File: src/rtl/uart_tx_engine.sv
// UART transmit engine: one word per valid/ready handshake, serialised LSB-first
// as start, DATA_W data bits, optional even/odd parity and one or two stop bits.
module uart_tx_engine #(
  parameter int DATA_W = 8,
  parameter int DIV_W  = 16
) (
  input  logic              clk,
  input  logic              reset,
  input  logic [DIV_W-1:0]  baud_div,
  input  logic              parity_en,
  input  logic              parity_odd,
  input  logic              two_stop,
  input  logic [DATA_W-1:0] tx_data,
  input  logic              tx_valid,
  output logic              tx_ready,
  output logic              tx_out,
  output logic              tx_busy,
  output logic              tx_done
);

  localparam int BIT_W = $clog2(DATA_W + 1);
  localparam logic [BIT_W-1:0] LAST_DATA = BIT_W'(DATA_W - 1);

  typedef enum logic [2:0] {IDLE, START, DATA, PARITY, STOP} state_t;

  // Per-frame configuration captured at accept; div already clamped to >= 1.
  typedef struct packed {
    logic [DIV_W-1:0] div;
    logic             par_en;
    logic             par_bit;
    logic             two_stop;
  } cfg_t;

  state_t            state_q, state_d;
  cfg_t              cfg_q, cfg_d;
  logic [DATA_W-1:0] shift_q, shift_d;
  logic [DIV_W-1:0]  baud_q, baud_d;
  logic [BIT_W-1:0]  bit_q, bit_d;
  logic              tx_out_q, tx_out_d;
  logic              done_q, done_d;
  logic              accept;
  logic              bit_end;

  assign accept  = tx_valid && (state_q == IDLE);
  assign bit_end = (baud_q == cfg_q.div - DIV_W'(1));

  always_ff @(posedge clk or negedge reset) begin
    if (!reset) begin
      state_q  <= IDLE;
      cfg_q    <= '0;
      shift_q  <= '0;
      baud_q   <= '0;
      bit_q    <= '0;
      tx_out_q <= 1'b1;
      done_q   <= 1'b0;
    end else begin
      state_q  <= state_d;
      cfg_q    <= cfg_d;
      shift_q  <= shift_d;
      baud_q   <= baud_d;
      bit_q    <= bit_d;
      tx_out_q <= tx_out_d;
      done_q   <= done_d;
    end
  end

  always_comb begin
    state_d  = state_q;
    cfg_d    = cfg_q;
    shift_d  = shift_q;
    baud_d   = baud_q;
    bit_d    = bit_q;
    done_d   = 1'b0;
    tx_out_d = 1'b1;

    if (state_q != IDLE)
      baud_d = bit_end ? '0 : baud_q + DIV_W'(1);

    case (state_q)
      IDLE: begin
        if (accept) begin
          state_d        = START;
          shift_d        = tx_data;
          baud_d         = '0;
          bit_d          = '0;
          cfg_d.div      = (baud_div == '0) ? DIV_W'(1) : baud_div;
          cfg_d.par_en   = parity_en;
          cfg_d.par_bit  = (^tx_data) ^ parity_odd;
          cfg_d.two_stop = two_stop;
        end
      end
      START: begin
        if (bit_end) state_d = DATA;
      end
      DATA: begin
        if (bit_end) begin
          shift_d = shift_q >> 1;
          if (bit_q == LAST_DATA) begin
            bit_d   = '0;
            state_d = cfg_q.par_en ? PARITY : STOP;
          end else begin
            bit_d = bit_q + BIT_W'(1);
          end
        end
      end
      PARITY: begin
        if (bit_end) state_d = STOP;
      end
      STOP: begin
        if (bit_end) begin
          if (bit_q == BIT_W'(cfg_q.two_stop)) begin
            bit_d   = '0;
            state_d = IDLE;
            done_d  = 1'b1;
          end else begin
            bit_d = bit_q + BIT_W'(1);
          end
        end
      end
      default: state_d = IDLE;
    endcase

    // Line level is registered from the next state so the start bit begins
    // the cycle right after the handshake edge.
    case (state_d)
      START:   tx_out_d = 1'b0;
      DATA:    tx_out_d = shift_d[0];
      PARITY:  tx_out_d = cfg_d.par_bit;
      default: tx_out_d = 1'b1;
    endcase
  end

  assign tx_ready = (state_q == IDLE);
  assign tx_busy  = (state_q != IDLE);
  assign tx_out   = tx_out_q;
  assign tx_done  = done_q;

endmodule

File: config.mk
export PLATFORM = asap7
export DESIGN_NAME = uart_tx_engine
export DESIGN_NICKNAME = d
export VERILOG_FILES = /design/src/rtl/uart_tx_engine.sv
export SDC_FILE = /design/constraint.sdc
export NUM_CORES = 1
export LEC_CHECK = 0
export BUFFER_PORTS_ARGS = -buffer_cell BUFx2_ASAP7_75t_R
export CAP_MARGIN = 40
export CORE_MARGIN = 3
export CORE_UTILIZATION = 60
export CORNER = BC
export CTS_BUF_LIST = BUFx16f_ASAP7_75t_R
export DETAILED_ROUTE_END_ITERATION = 8
export HOLD_SLACK_MARGIN = 12.0
export PLACE_DENSITY_LB_ADDON = 0.2
export SLEW_MARGIN = 20
export SYNTH_ARGS = -nofsm -noshare
export SYNTH_HDL_FRONTEND = slang
export SYNTH_SLANG_ARGS = --single-unit
File: constraint.sdc
# times in ps, capacitances in fF
create_clock -name clk -period 350 [get_ports clk]
set_input_delay 0 -clock clk [delete_from_list [all_inputs] [get_ports clk]]
set_output_delay 0 -clock clk [all_outputs]
set_load 1 [all_outputs]
Yosys cells after proc, flatten, opt, wreduce, memory -nomap -nowiden

Cells that the tools add are included.

Register bits after elaboration: 52
Bits in latches: 0
Memory bits (writable): 0
ROM bits: 0
Output and inout bits: 4
Logic and storage cells: 67
Memories: 0

Add/subtract/negate cells: 3
Multiply operators: 0
Divide/modulo/power cells: 0
Order comparisons: 0
Equal/unequal tests: 13
Shifts and indexed selects: 0
Muxes and demuxes: 29
Bitwise logic cells: 1
Reductions and logical operators: 10

Operators with widths:

| cell                                                | number |
|---|---|
| 2-to-1 mux 16 bit                                   | 5 |
| 2-to-1 mux 3 bit                                    | 8 |
| 2-to-1 mux 4 bit                                    | 5 |
| adder 16 x 1 -> 16 bit, second input constant       | 1 |
| equality test 16 bit                                | 1 |
| logical NOT 16 bit                                  | 1 |
| 2-to-1 mux 8 bit                                    | 2 |
| one-hot mux 8 bit (2 select lines)                  | 1 |
| subtractor 16 x 1 -> 16 bit, second input constant  | 1 |
| one-hot mux 3 bit (5 select lines)                  | 1 |
| equality test 3 x 2 -> 1 bit, second input constant | 4 |
| one-hot mux 4 bit (3 select lines)                  | 1 |
| XOR reduction 8 bit                                 | 1 |
| equality test 3 x 1 -> 1 bit, second input constant | 2 |
| nonzero test 3 bit                                  | 2 |
| adder 4 x 1 -> 4 bit, second input constant         | 1 |
| equality test 4 x 1 -> 1 bit                        | 1 |
| equality test 4 x 3 -> 1 bit, second input constant | 1 |
| 2-to-1 mux 2 bit                                    | 2 |
| inequality test 2 bit, second input constant        | 2 |
| AND reduction 4 bit                                 | 1 |
| equality test 3 bit, second input constant          | 1 |
| logical NOT 3 bit                                   | 1 |
| 2-to-1 mux 1 bit                                    | 3 |
| other kinds (7)                                     | 7 |

Longest topological paths before layout

Gate-level depths: netlist of run 1.

Word-level depth: 6
Gate-level depth with buffers: 11
Mapped depth without buffers: 10

Least setup slack after synthesis of run 1

Ideal clock, no wire load.

Kind: flip-flop to flip-flop
Start point: register state_q[0]
End point: register baud_q[15]
Setup time: 14.6 ps
Arrival time: 324.9 ps
Slack: 10.6 ps
Stages on the path, launching flop included: 12
Path buffers: 1
Path through: DFFASRHQNx1 NAND2x2 OR2x2 BUFx6f INVx3 OR5x1 OR5x1 OR4x1 OR3x1 OR3x1 XOR2x2 AND2x4

Word-level cells in the longest chain between the ends: 4

Ends and longest elaborated chain:

| item                     | RTL line | text |
|---|---|---|
| start: declaration       | 34       | `state_t state_q, state_d;` |
| start signal: assignment | 57       | `state_q <= state_d;` |
| nonzero test 3 bit *     | --       |  |
| net tx_busy              | 17       | `output logic tx_busy,` |
| 2-to-1 mux 16 bit *      | 76       | `if (state_q != IDLE)` |
| 2-to-1 mux 16 bit        | 81       | `if (accept) begin` |
| 2-to-1 mux 16 bit *      | 79       | `case (state_q)` |
| net baud_d[15]           | 37       | `logic [DIV_W-1:0] baud_q, baud_d;` |
| end signal: assignment   | 60       | `baud_q <= baud_d;` |
| end: declaration         | 37       |  |

Mark *: on every way through the listed nets, which the timed path passes. The rest lies on a longest branch.
A chain may end at the register's enable or synchronous reset.

Worst setup path in the final report of run 1

Start point: register cfg_q[5] (netlist bit)
End point: register baud_q[14]

Word-level cells in the longest chain between the ends: 6

Ends and longest elaborated chain:

| item                          | RTL line | text |
|---|---|---|
| start: declaration            | 35       | `cfg_t cfg_q, cfg_d;` |
| start signal: assignment      | 58       | `cfg_q <= cfg_d;` |
| subtractor 16 x 1 -> 16 bit * | 45       | `assign bit_end = (baud_q == cfg_q.div - DIV_W'(1));` |
| equality test 16 bit *        | 45       |  |
| 2-to-1 mux 16 bit *           | 77       | `baud_d = bit_end ? '0 : baud_q + DIV_W'(1);` |
| 2-to-1 mux 16 bit *           | 76       |  |
| 2-to-1 mux 16 bit             | 81       |  |
| 2-to-1 mux 16 bit *           | 79       |  |
| net baud_d[14]                | 37       |  |

Marks and branches as above.

==> Implementation_results.wiki, run 1 <==
{| class="wikitable"
! Metric !! Value
|-
| # port buffers || 33
|-
| Smallest setup slack after layout || between 15 and 20 ps
|-
| Post-CTS setup repair buffer count || 0
|-
| Remaining DRCs || 0
|-
| Number of flip-flops and latches in the synthesized netlist || 52
|-
| Number of slew-limit violations in the final report || 0
|-
| Switch Pwr || between 0.4 and 0.5 mW
|-
| Shortest clock period the worst path allows after layout || 334.7 ps
|-
| Number of rows in the core area || 32
|-
| Distinct cell type count of the synthesized netlist || 34
|-
| Pint || between 0.7 and 0.8 mW
|-
| Worst slew slack as a fraction of its limit || 0.4318
|-
| First-pass GRT wire length || 1908 um
|-
| Cell type contributing the most total cell area after synthesis || DFFASRHQNx1_ASAP7_75t_R
|-
| Most instantiated cells after synthesis || DFFASRHQNx1_ASAP7_75t_R, AO21x1_ASAP7_75t_R, INVx1_ASAP7_75t_R, AND3x1_ASAP7_75t_R, NAND2x1_ASAP7_75t_R
|-
| Non-filler instance count after layout || 587
|-
| Total cell area at the placement stage || 56.13 um2
|-
| Slew @ Worst Pin || 181.8 ps
|-
| Power density relative to cell area || 18690 nW/um2
|-
| Placeable Area || 78.38 um2
|-
| Switching share of power || 0.3798
|-
| Share of flip-flops with an asynchronous set or reset || 1.000
|-
| RSZ-0062 raised after global routing || false
|-
| Share of the synthesized area in the top cell type || 0.3945
|-
| Final WL || ~1200 um
|-
| Worst-skew pair later-pin latency || 33 ps
|-
| Floorplan die height || 15.13 um
|-
| Final period utilization || 0.9562
|-
| Via count of the routed design || 4237
|-
| Number of max-cap violations || 0
|-
| Syn avg cell area || 0.1396 um2
|-
| Vias per cell || between 7 and 8
|-
| Part of the power in the clock network || 0.185
|-
| Leftover overflow at the end of global routing || 0
|-
| Crit Path Max Fanout || 15
|-
| Top cells by area in the synthesized netlist || DFFASRHQNx1_ASAP7_75t_R, AO21x1_ASAP7_75t_R, AND3x1_ASAP7_75t_R
|-
| Net count, final || 552
|-
| Cell at the root of the clock tree || BUFx16f_ASAP7_75t_R
|-
| Area of the mapped netlist || 49.97 um2
|-
| Instance count after placement with tap cells included || 500
|-
| Worst hold-check path type || input port to asynchronous set/reset pin
|-
| Warnings from Yosys || 1
|-
| Setup violations, final || 0
|-
| Number of global-route vias before repair || 3829
|-
| Sequential element share of the synthesized area || 0.3945
|-
| CTS buffer count || 5
|-
| I/O pin count || 34
|-
| Proportion of layout cells with a drive suffix above 1 || 0.3652
|-
| Buffer depth of the longest clock path || 2
|-
| Iteration count of the initial detailed-routing pass || 4
|-
| Detailed-placement wirelength estimate || roughly 800 um
|-
| Static leakage power || roughly 34 nW
|-
| Total count of hold-check failures in the final report || 0
|-
| Gate count after technology mapping || 358
|-
| Status || finished, final reports clean
|-
| Setup WS pre-CTS || 21.73 ps
|-
| Clock Skew || 3.265 ps
|-
| Top FF cell, synth || DFFASRHQNx1_ASAP7_75t_R
|-
| Most frequent cell after synthesis || DFFASRHQNx1_ASAP7_75t_R
|-
| CTS tree || built
|-
| Overall global routing resource usage || 0.06298
|-
| Largest net degree at the start of global routing || 53
|-
| Final design area excluding fillers || roughly 64 um2
|-
| CTS H-Tree Depth || 2
|-
| Maximum clock frequency || 2988 MHz
|-
| WL per Instance || 2.072 um
|-
| Initial Utilization || 0.6375
|-
| Startpoint Class || flip-flop
|-
| Kind of end point of the critical path || flip-flop
|-
| Drt initial violations || between 100 and 150
|-
| Arrival time of the worst setup path || 353 ps
|-
| Worst setup path class || flip-flop to flip-flop
|-
| Chip width || roughly 15 um
|-
| WP data required || about 370 ps
|-
| Area growth from synthesis to final layout || 27.43%
|-
| Clock transition time at the flip-flop clock pins of the worst setup and hold paths || 11 ps
|-
| Routability cong. || 0.5776
|-
| Sequential share of power || 0.326
|-
| Ant diodes || 0
|-
| Worst IR Drop VDD || 5.998 mV
|-
| Sum of negative setup slack || 0 ps
|-
| Post-detailed-route count of antenna-violating nets || 0
|-
| Hold slack || approximately 8.7 ps
|-
| # clock sinks || between 50 and 60
|-
| Gate power share || 0.489
|-
| Floorplan die area || 228.8 um2
|}
==> cell usage in the layout (no fill, tap or decap), types with 5 or more instances in the layout <==
cell type,synthesis,layout
NAND3x1_ASAP7_75t_R,5,5
INVx1_ASAP7_75t_R,33,33
AOI211x1_ASAP7_75t_R,5,5
XNOR2x2_ASAP7_75t_R,15,15
AND4x1_ASAP7_75t_R,12,12
AO21x1_ASAP7_75t_R,39,39
AND2x2_ASAP7_75t_R,11,11
DFFASRHQNx1_ASAP7_75t_R,52,52
NAND2x1_ASAP7_75t_R,20,20
OR3x1_ASAP7_75t_R,13,13
OR5x1_ASAP7_75t_R,5,5
OAI21x1_ASAP7_75t_R,5,5
BUFx2_ASAP7_75t_R,17,112
TIEHIx1_ASAP7_75t_R,1,52
OR2x2_ASAP7_75t_R,10,10
BUFx3_ASAP7_75t_R,0,12
XOR2x2_ASAP7_75t_R,12,12
AND5x1_ASAP7_75t_R,9,9
BUFx16f_ASAP7_75t_R,0,5
AOI21x1_ASAP7_75t_R,14,14
NOR2x1_ASAP7_75t_R,18,18
AOI22x1_ASAP7_75t_R,6,6
OR4x1_ASAP7_75t_R,9,9
AND3x1_ASAP7_75t_R,29,29
==> sequential cells by signal, summed over array words and instances, names as in the netlist <==
register  flops
baud_q       16
bit_q         4
cfg_q        19
shift_q       8
state_q       3
tx_done       1
tx_out        1
==> power groups by stage <==
stage / registers (mW) / logic, mW / clock network (mW)
after detailed placement: 0.389 / 0.519 / 0
after global placement: 0.386 / 0.510 / 0
final: 0.388 / 0.582 / 0.220
after global routing: 0.392 / 0.600 / 0.227
after floorplan: 0.374 / 0.464 / 0
after CTS: 0.386 / 0.567 / 0.220
==> final cells by class <==
type,instances,area [um2]
Inverter,34,1.516
Sequential cell,52,19.71
Multi-Input combinational cell,253,27.31
Fill cell,327,14.71
Tie cell,52,2.274
Clock buffer,5,1.604
Tap cell,64,1.866
Timing Repair Buffer,124,9.215
Clock inverter,3,0.1750
==> cells by family (layout without fill, tap and decap cells) <==
group | after synthesis | after routing | synth area share
DFF | 52 | 52 | 0.3945
xor gates and xnor gates | 27 | 27 | 0.08666
other | 1 | 52 | 0.0008754
buffers and inverters | 52 | 166 | 0.05807
AOI/OAI and AO/OA | 82 | 82 | 0.1824
and+or+nand+nor | 144 | 144 | 0.2775
==> worst max-delay path: stages (launching register included) <==
cell	delay, ps
DFFASRHQNx1_ASAP7_75t_R	55
AND4x1_ASAP7_75t_R	53
AND5x1_ASAP7_75t_R	44
NOR2x1_ASAP7_75t_R	12
OR4x1_ASAP7_75t_R	31
AND4x1_ASAP7_75t_R	38
AOI21x1_ASAP7_75t_R	49
AND3x1_ASAP7_75t_R	29
==> stage by stage <==
step	power, mW	util
after floorplan	0.8378	-
after global placement	0.8960	0.7161
after detailed placement	0.9074	0.7161
after CTS	1.173	0.8123
after global routing	1.219	0.8123
final	1.190	0.8123
==> path summary, 6_finish.rpt <==
check | start | endpoint | slack [ps] | depth (start not counted)
worst min-delay path | reset | cfg_q[9]$_DFFE_PN0P_ | 9 | 2
worst max register to register | cfg_q[5]$_DFFE_PN0P_ | baud_q[14]$_DFF_PN0_ | 15 | 7
min in group clk | baud_div[6] | cfg_q[3]$_DFFE_PN0P_ | 14 | 5
worst min register to register | shift_q[5]$_DFFE_PN0P_ | shift_q[5]$_DFFE_PN0P_ | 39 | 1
worst max-delay path | cfg_q[5]$_DFFE_PN0P_ | baud_q[14]$_DFF_PN0_ | 15 | 7
max in group asynchronous | reset | tx_out$_DFF_PN1_ | 260 | 2
==> per-layer routing <==
metal | routed length [um] | track usage | part of all wire | vias to the layer above
M7 | 0 | 0 | 0 | -
M4 | 188 | 0.02747 | 0.15 | 30
M6 | 0 | 0 | 0 | 0
M5 | 26 | 0.01133 | 0.021 | 0
M2 | 377 | 0.1328 | 0.31 | 2302
M3 | 624 | 0.1319 | 0.51 | 369
M1 | - | - | - | 1536
==> what timing repair did <==
item / 4_1_cts / 5_1_grt
resized for setup: 0 / 0
hold endpoints to repair: 78 / 0
hold buffers: 79 / 0
(Power assumes the default switching activity.)
==> run 2, diff against run 1 <==
- CTS_CLUSTER_DIAMETER: not set -> 15
- PLACE_DENSITY_LB_ADDON: 0.2 -> 0.25
==> Implementation_results.wiki, run 2 (synthesis results as in run 1) <==
{| class="wikitable"
! Metric !! Value
|-
| Final period utilization || 0.9535 (-0.002701)
|-
| Post-detailed-route count of antenna-violating nets || 0 (unchanged)
|-
| Total count of hold-check failures in the final report || 0 (unchanged)
|-
| Cell at the root of the clock tree || BUFx16f_ASAP7_75t_R
|-
| Floorplan die height || 15.13 um (unchanged)
|-
| Total power || 1.183 mW (-0.58%)
|-
| Via count of the routed design || 4145 (-2.2%)
|-
| Detailed-placement wirelength estimate || 782.7 um (-1.9%)
|-
| Chip width || 15.13 um (unchanged)
|-
| Drt initial violations || 92 (-21%)
|-
| Slew @ Worst Pin || 91.64 ps (-90.19 ps)
|-
| Worst hold-check path type || input port to asynchronous set/reset pin
|-
| I/O pin count || 34 (unchanged)
|-
| Routability cong. || 0.5875 (+1.7%)
|-
| Number of max-cap violations || 0 (unchanged)
|-
| Worst setup path class || flip-flop to flip-flop
|-
| Switch Pwr || 0.4467 mW (-1.2%)
|-
| CTS buffer count || 5 (unchanged)
|-
| Overall global routing resource usage || 0.06441 (+0.001429)
|-
| Pint || 0.7362 mW (-0.23%)
|-
| Number of slew-limit violations in the final report || 0 (unchanged)
|-
| Number of flip-flops under the largest register name || 19 (unchanged)
|-
| Iteration count of the initial detailed-routing pass || 4 (unchanged)
|-
| Slowest CP cell || DFFASRHQNx1_ASAP7_75t_R
|-
| Worst r2r path cells || 10 (+3)
|-
| Length of routed wiring on M2 || 390 um (+3.4%)
|-
| Total cell area at the placement stage || 56.05 um2 (-0.16%)
|-
| Longest individual stage delay on the worst path || 49 ps (-6 ps)
|-
| Setup violations, final || 0 (unchanged)
|-
| Setup WS pre-CTS || 22.00 ps (+0.2707 ps)
|-
| Worst slew slack as a fraction of its limit || 0.7136 (+0.2818)
|-
| Uppermost layer routed || M5
|-
| First-pass GRT wire length || 1930 um (+1.2%)
|-
| Final WL || 1236 um (+1.6%)
|-
| Worst IR Drop VDD || 6.056 mV (+0.96%)
|-
| Buffer depth of the longest clock path || 2 (unchanged)
|-
| Remaining DRCs || 0 (unchanged)
|-
| Floorplan die area || 228.8 um2 (unchanged)
|-
| WP data required || 371 ps (+2 ps)
|-
| Worst-skew pair later-pin latency || 34 ps (about the same)
|-
| Smallest setup slack after layout || 16.27 ps (+0.9454 ps)
|-
| Static leakage power || 34.65 nW (+0.87%)
|-
| Sequential share of power || 0.329 (+0.003)
|-
| Placeable Area || 78.38 um2 (unchanged)
|-
| Crit Path Max Fanout || 5 (-10)
|-
| Initial Utilization || 0.6375 (unchanged)
|-
| Status || finished, final reports clean
|-
| Largest net degree at the start of global routing || 53 (unchanged)
|-
| CTS tree || built
|-
| # port buffers || 33 (unchanged)
|-
| Final design area excluding fillers || 63.99 um2 (+0.50%)
|-
| Number of global-route vias before repair || 3890 (+1.6%)
|-
| M3 wire length || 628 um (+0.64%)
|-
| Proportion of layout cells with a drive suffix above 1 || 0.3664 (+0.001211)
|-
| Sum of negative setup slack || 0 ps (unchanged)
|-
| Fill count || 329 (+0.61%)
|-
| Part of the power in the clock network || 0.184 (about the same)
|-
| Maximum clock frequency || 2996 MHz (+0.28%)
|-
| Area growth from synthesis to final layout || 28.07%
|-
| Leftover overflow at the end of global routing || 0 (unchanged)
|-
| Biggest register || cfg_q
|-
| Startpoint Class || flip-flop
|-
| Shortest clock period the worst path allows after layout || 333.7 ps (-0.9454 ps)
|-
| WL per Instance || 2.102 um (+1.5%)
|-
| Vias per cell || 7.049 (-2.3%)
|-
| Most common cell after layout, fill and taps aside || BUFx2_ASAP7_75t_R
|-
| Largest registers || cfg_q: 19 flops, baud_q: 16 flops, shift_q: 8 flops
|-
| Clock transition time at the flip-flop clock pins of the worst setup and hold paths || 11 ps (about the same)
|-
| M4 layer wire length in the routed design || 178 um (-5.3%)
|-
| Arrival time of the worst setup path || 354 ps (about the same)
|-
| Net count, final || 554 (+0.36%)
|-
| Kind of end point of the critical path || flip-flop
|-
| Power density relative to cell area || 18480 nW/um2 (-1.1%)
|-
| Number of rows in the core area || 32 (unchanged)
|-
| Gate power share || 0.486 (-0.003)
|-
| CTS H-Tree Depth || 2 (unchanged)
|-
| # clock sinks || 52 (unchanged)
|-
| Most used cells in the layout excluding fill and tap cells || BUFx2_ASAP7_75t_R, DFFASRHQNx1_ASAP7_75t_R, TIEHIx1_ASAP7_75t_R, AO21x1_ASAP7_75t_R, INVx1_ASAP7_75t_R
|-
| Clock Skew || 3.779 ps (+0.5142 ps)
|-
| Critical path, cell by cell || NAND2x2, OR2x2, INVx3, OR5x1, OR5x1, OR4x1, OR3x1, OR3x1, XOR2x2, AND2x4
|-
| RSZ-0062 raised after global routing || false
|-
| Ant diodes || 0 (unchanged)
|-
| Switching share of power || 0.3776 (-0.002183)
|}
## run 2: critical path, delay by kind of cell, from the launching register on
kind          cells  cell delay, ps
simple gates      8             237
flops             1              49
xor+xnor          1              27
buf+inv           1               6
## run 2: routing by layer
| metal | global-route usage | vias to the layer above |
|---|---|---|
| M1 | - | 1539 |
| M2 | 0.1350 | 2239 |
| M3 | 0.1345 | 330 |
| M4 | 0.02507 | 37 |
| M5 | 0.01622 | 0 |
| M6 | 0 | 0 |
| M7 | 0 | - |
## run 2: cell type report
class | instances | area, um2 | share of cell area
well taps | 64 | 1.866 | 0.02916
multi-input cells | 253 | 27.31 | 0.4267
clock buffers | 5 | 1.604 | 0.02506
inverters | 34 | 1.516 | 0.02370
tie cells | 52 | 2.274 | 0.03554
repair buffers | 126 | 9.594 | 0.1499
flip-flops and latches | 52 | 19.71 | 0.3080
clock inverters | 2 | 0.1166 | 0.001823
## run 2: power by group through the flow
stage	Combinational, mW	Sequential [mW]	Clock (mW)
2_1_floorplan	0.464	0.374	0
3_3_place_gp	0.505	0.389	0
3_5_place_dp	0.512	0.391	0
4_1_cts	0.560	0.388	0.216
5_1_grt	0.597	0.394	0.223
6_report	0.575	0.390	0.218
## run 2: worst paths after layout
path	from	to	slack [ps]
worst min-delay path	reset	baud_q[6]$_DFF_PN0_	12
max in group asynchronous	reset	tx_out$_DFF_PN1_	264
worst max register to register	state_q[0]$_DFF_PN0_	baud_q[15]$_DFF_PN0_	16
min in group clk	two_stop	cfg_q[0]$_DFFE_PN0P_	17
worst max-delay path	state_q[0]$_DFF_PN0_	baud_q[15]$_DFF_PN0_	16
worst min register to register	shift_q[1]$_DFFE_PN0P_	shift_q[1]$_DFFE_PN0P_	39
## run 2: what timing repair did
item | in CTS | in global routing
setup buffers | 0 | 0
hold endpoints to repair | 78 | 19
setup endpoints to repair | 0 | 0
hold buffers | 79 | 2
gates resized for setup | 0 | 0
## run 2: per-stage QoR
stage | util | hold slack (ps) | std cells
after floorplan | - | -25.79 | 409
after global placement | 0.7150 | 15.02 | 499
after detailed placement | 0.7150 | 15.13 | 499
after CTS | 0.8105 | 16.04 | 585
after global routing | 0.8164 | 12.88 | 588
final | 0.8164 | 11.81 | 588
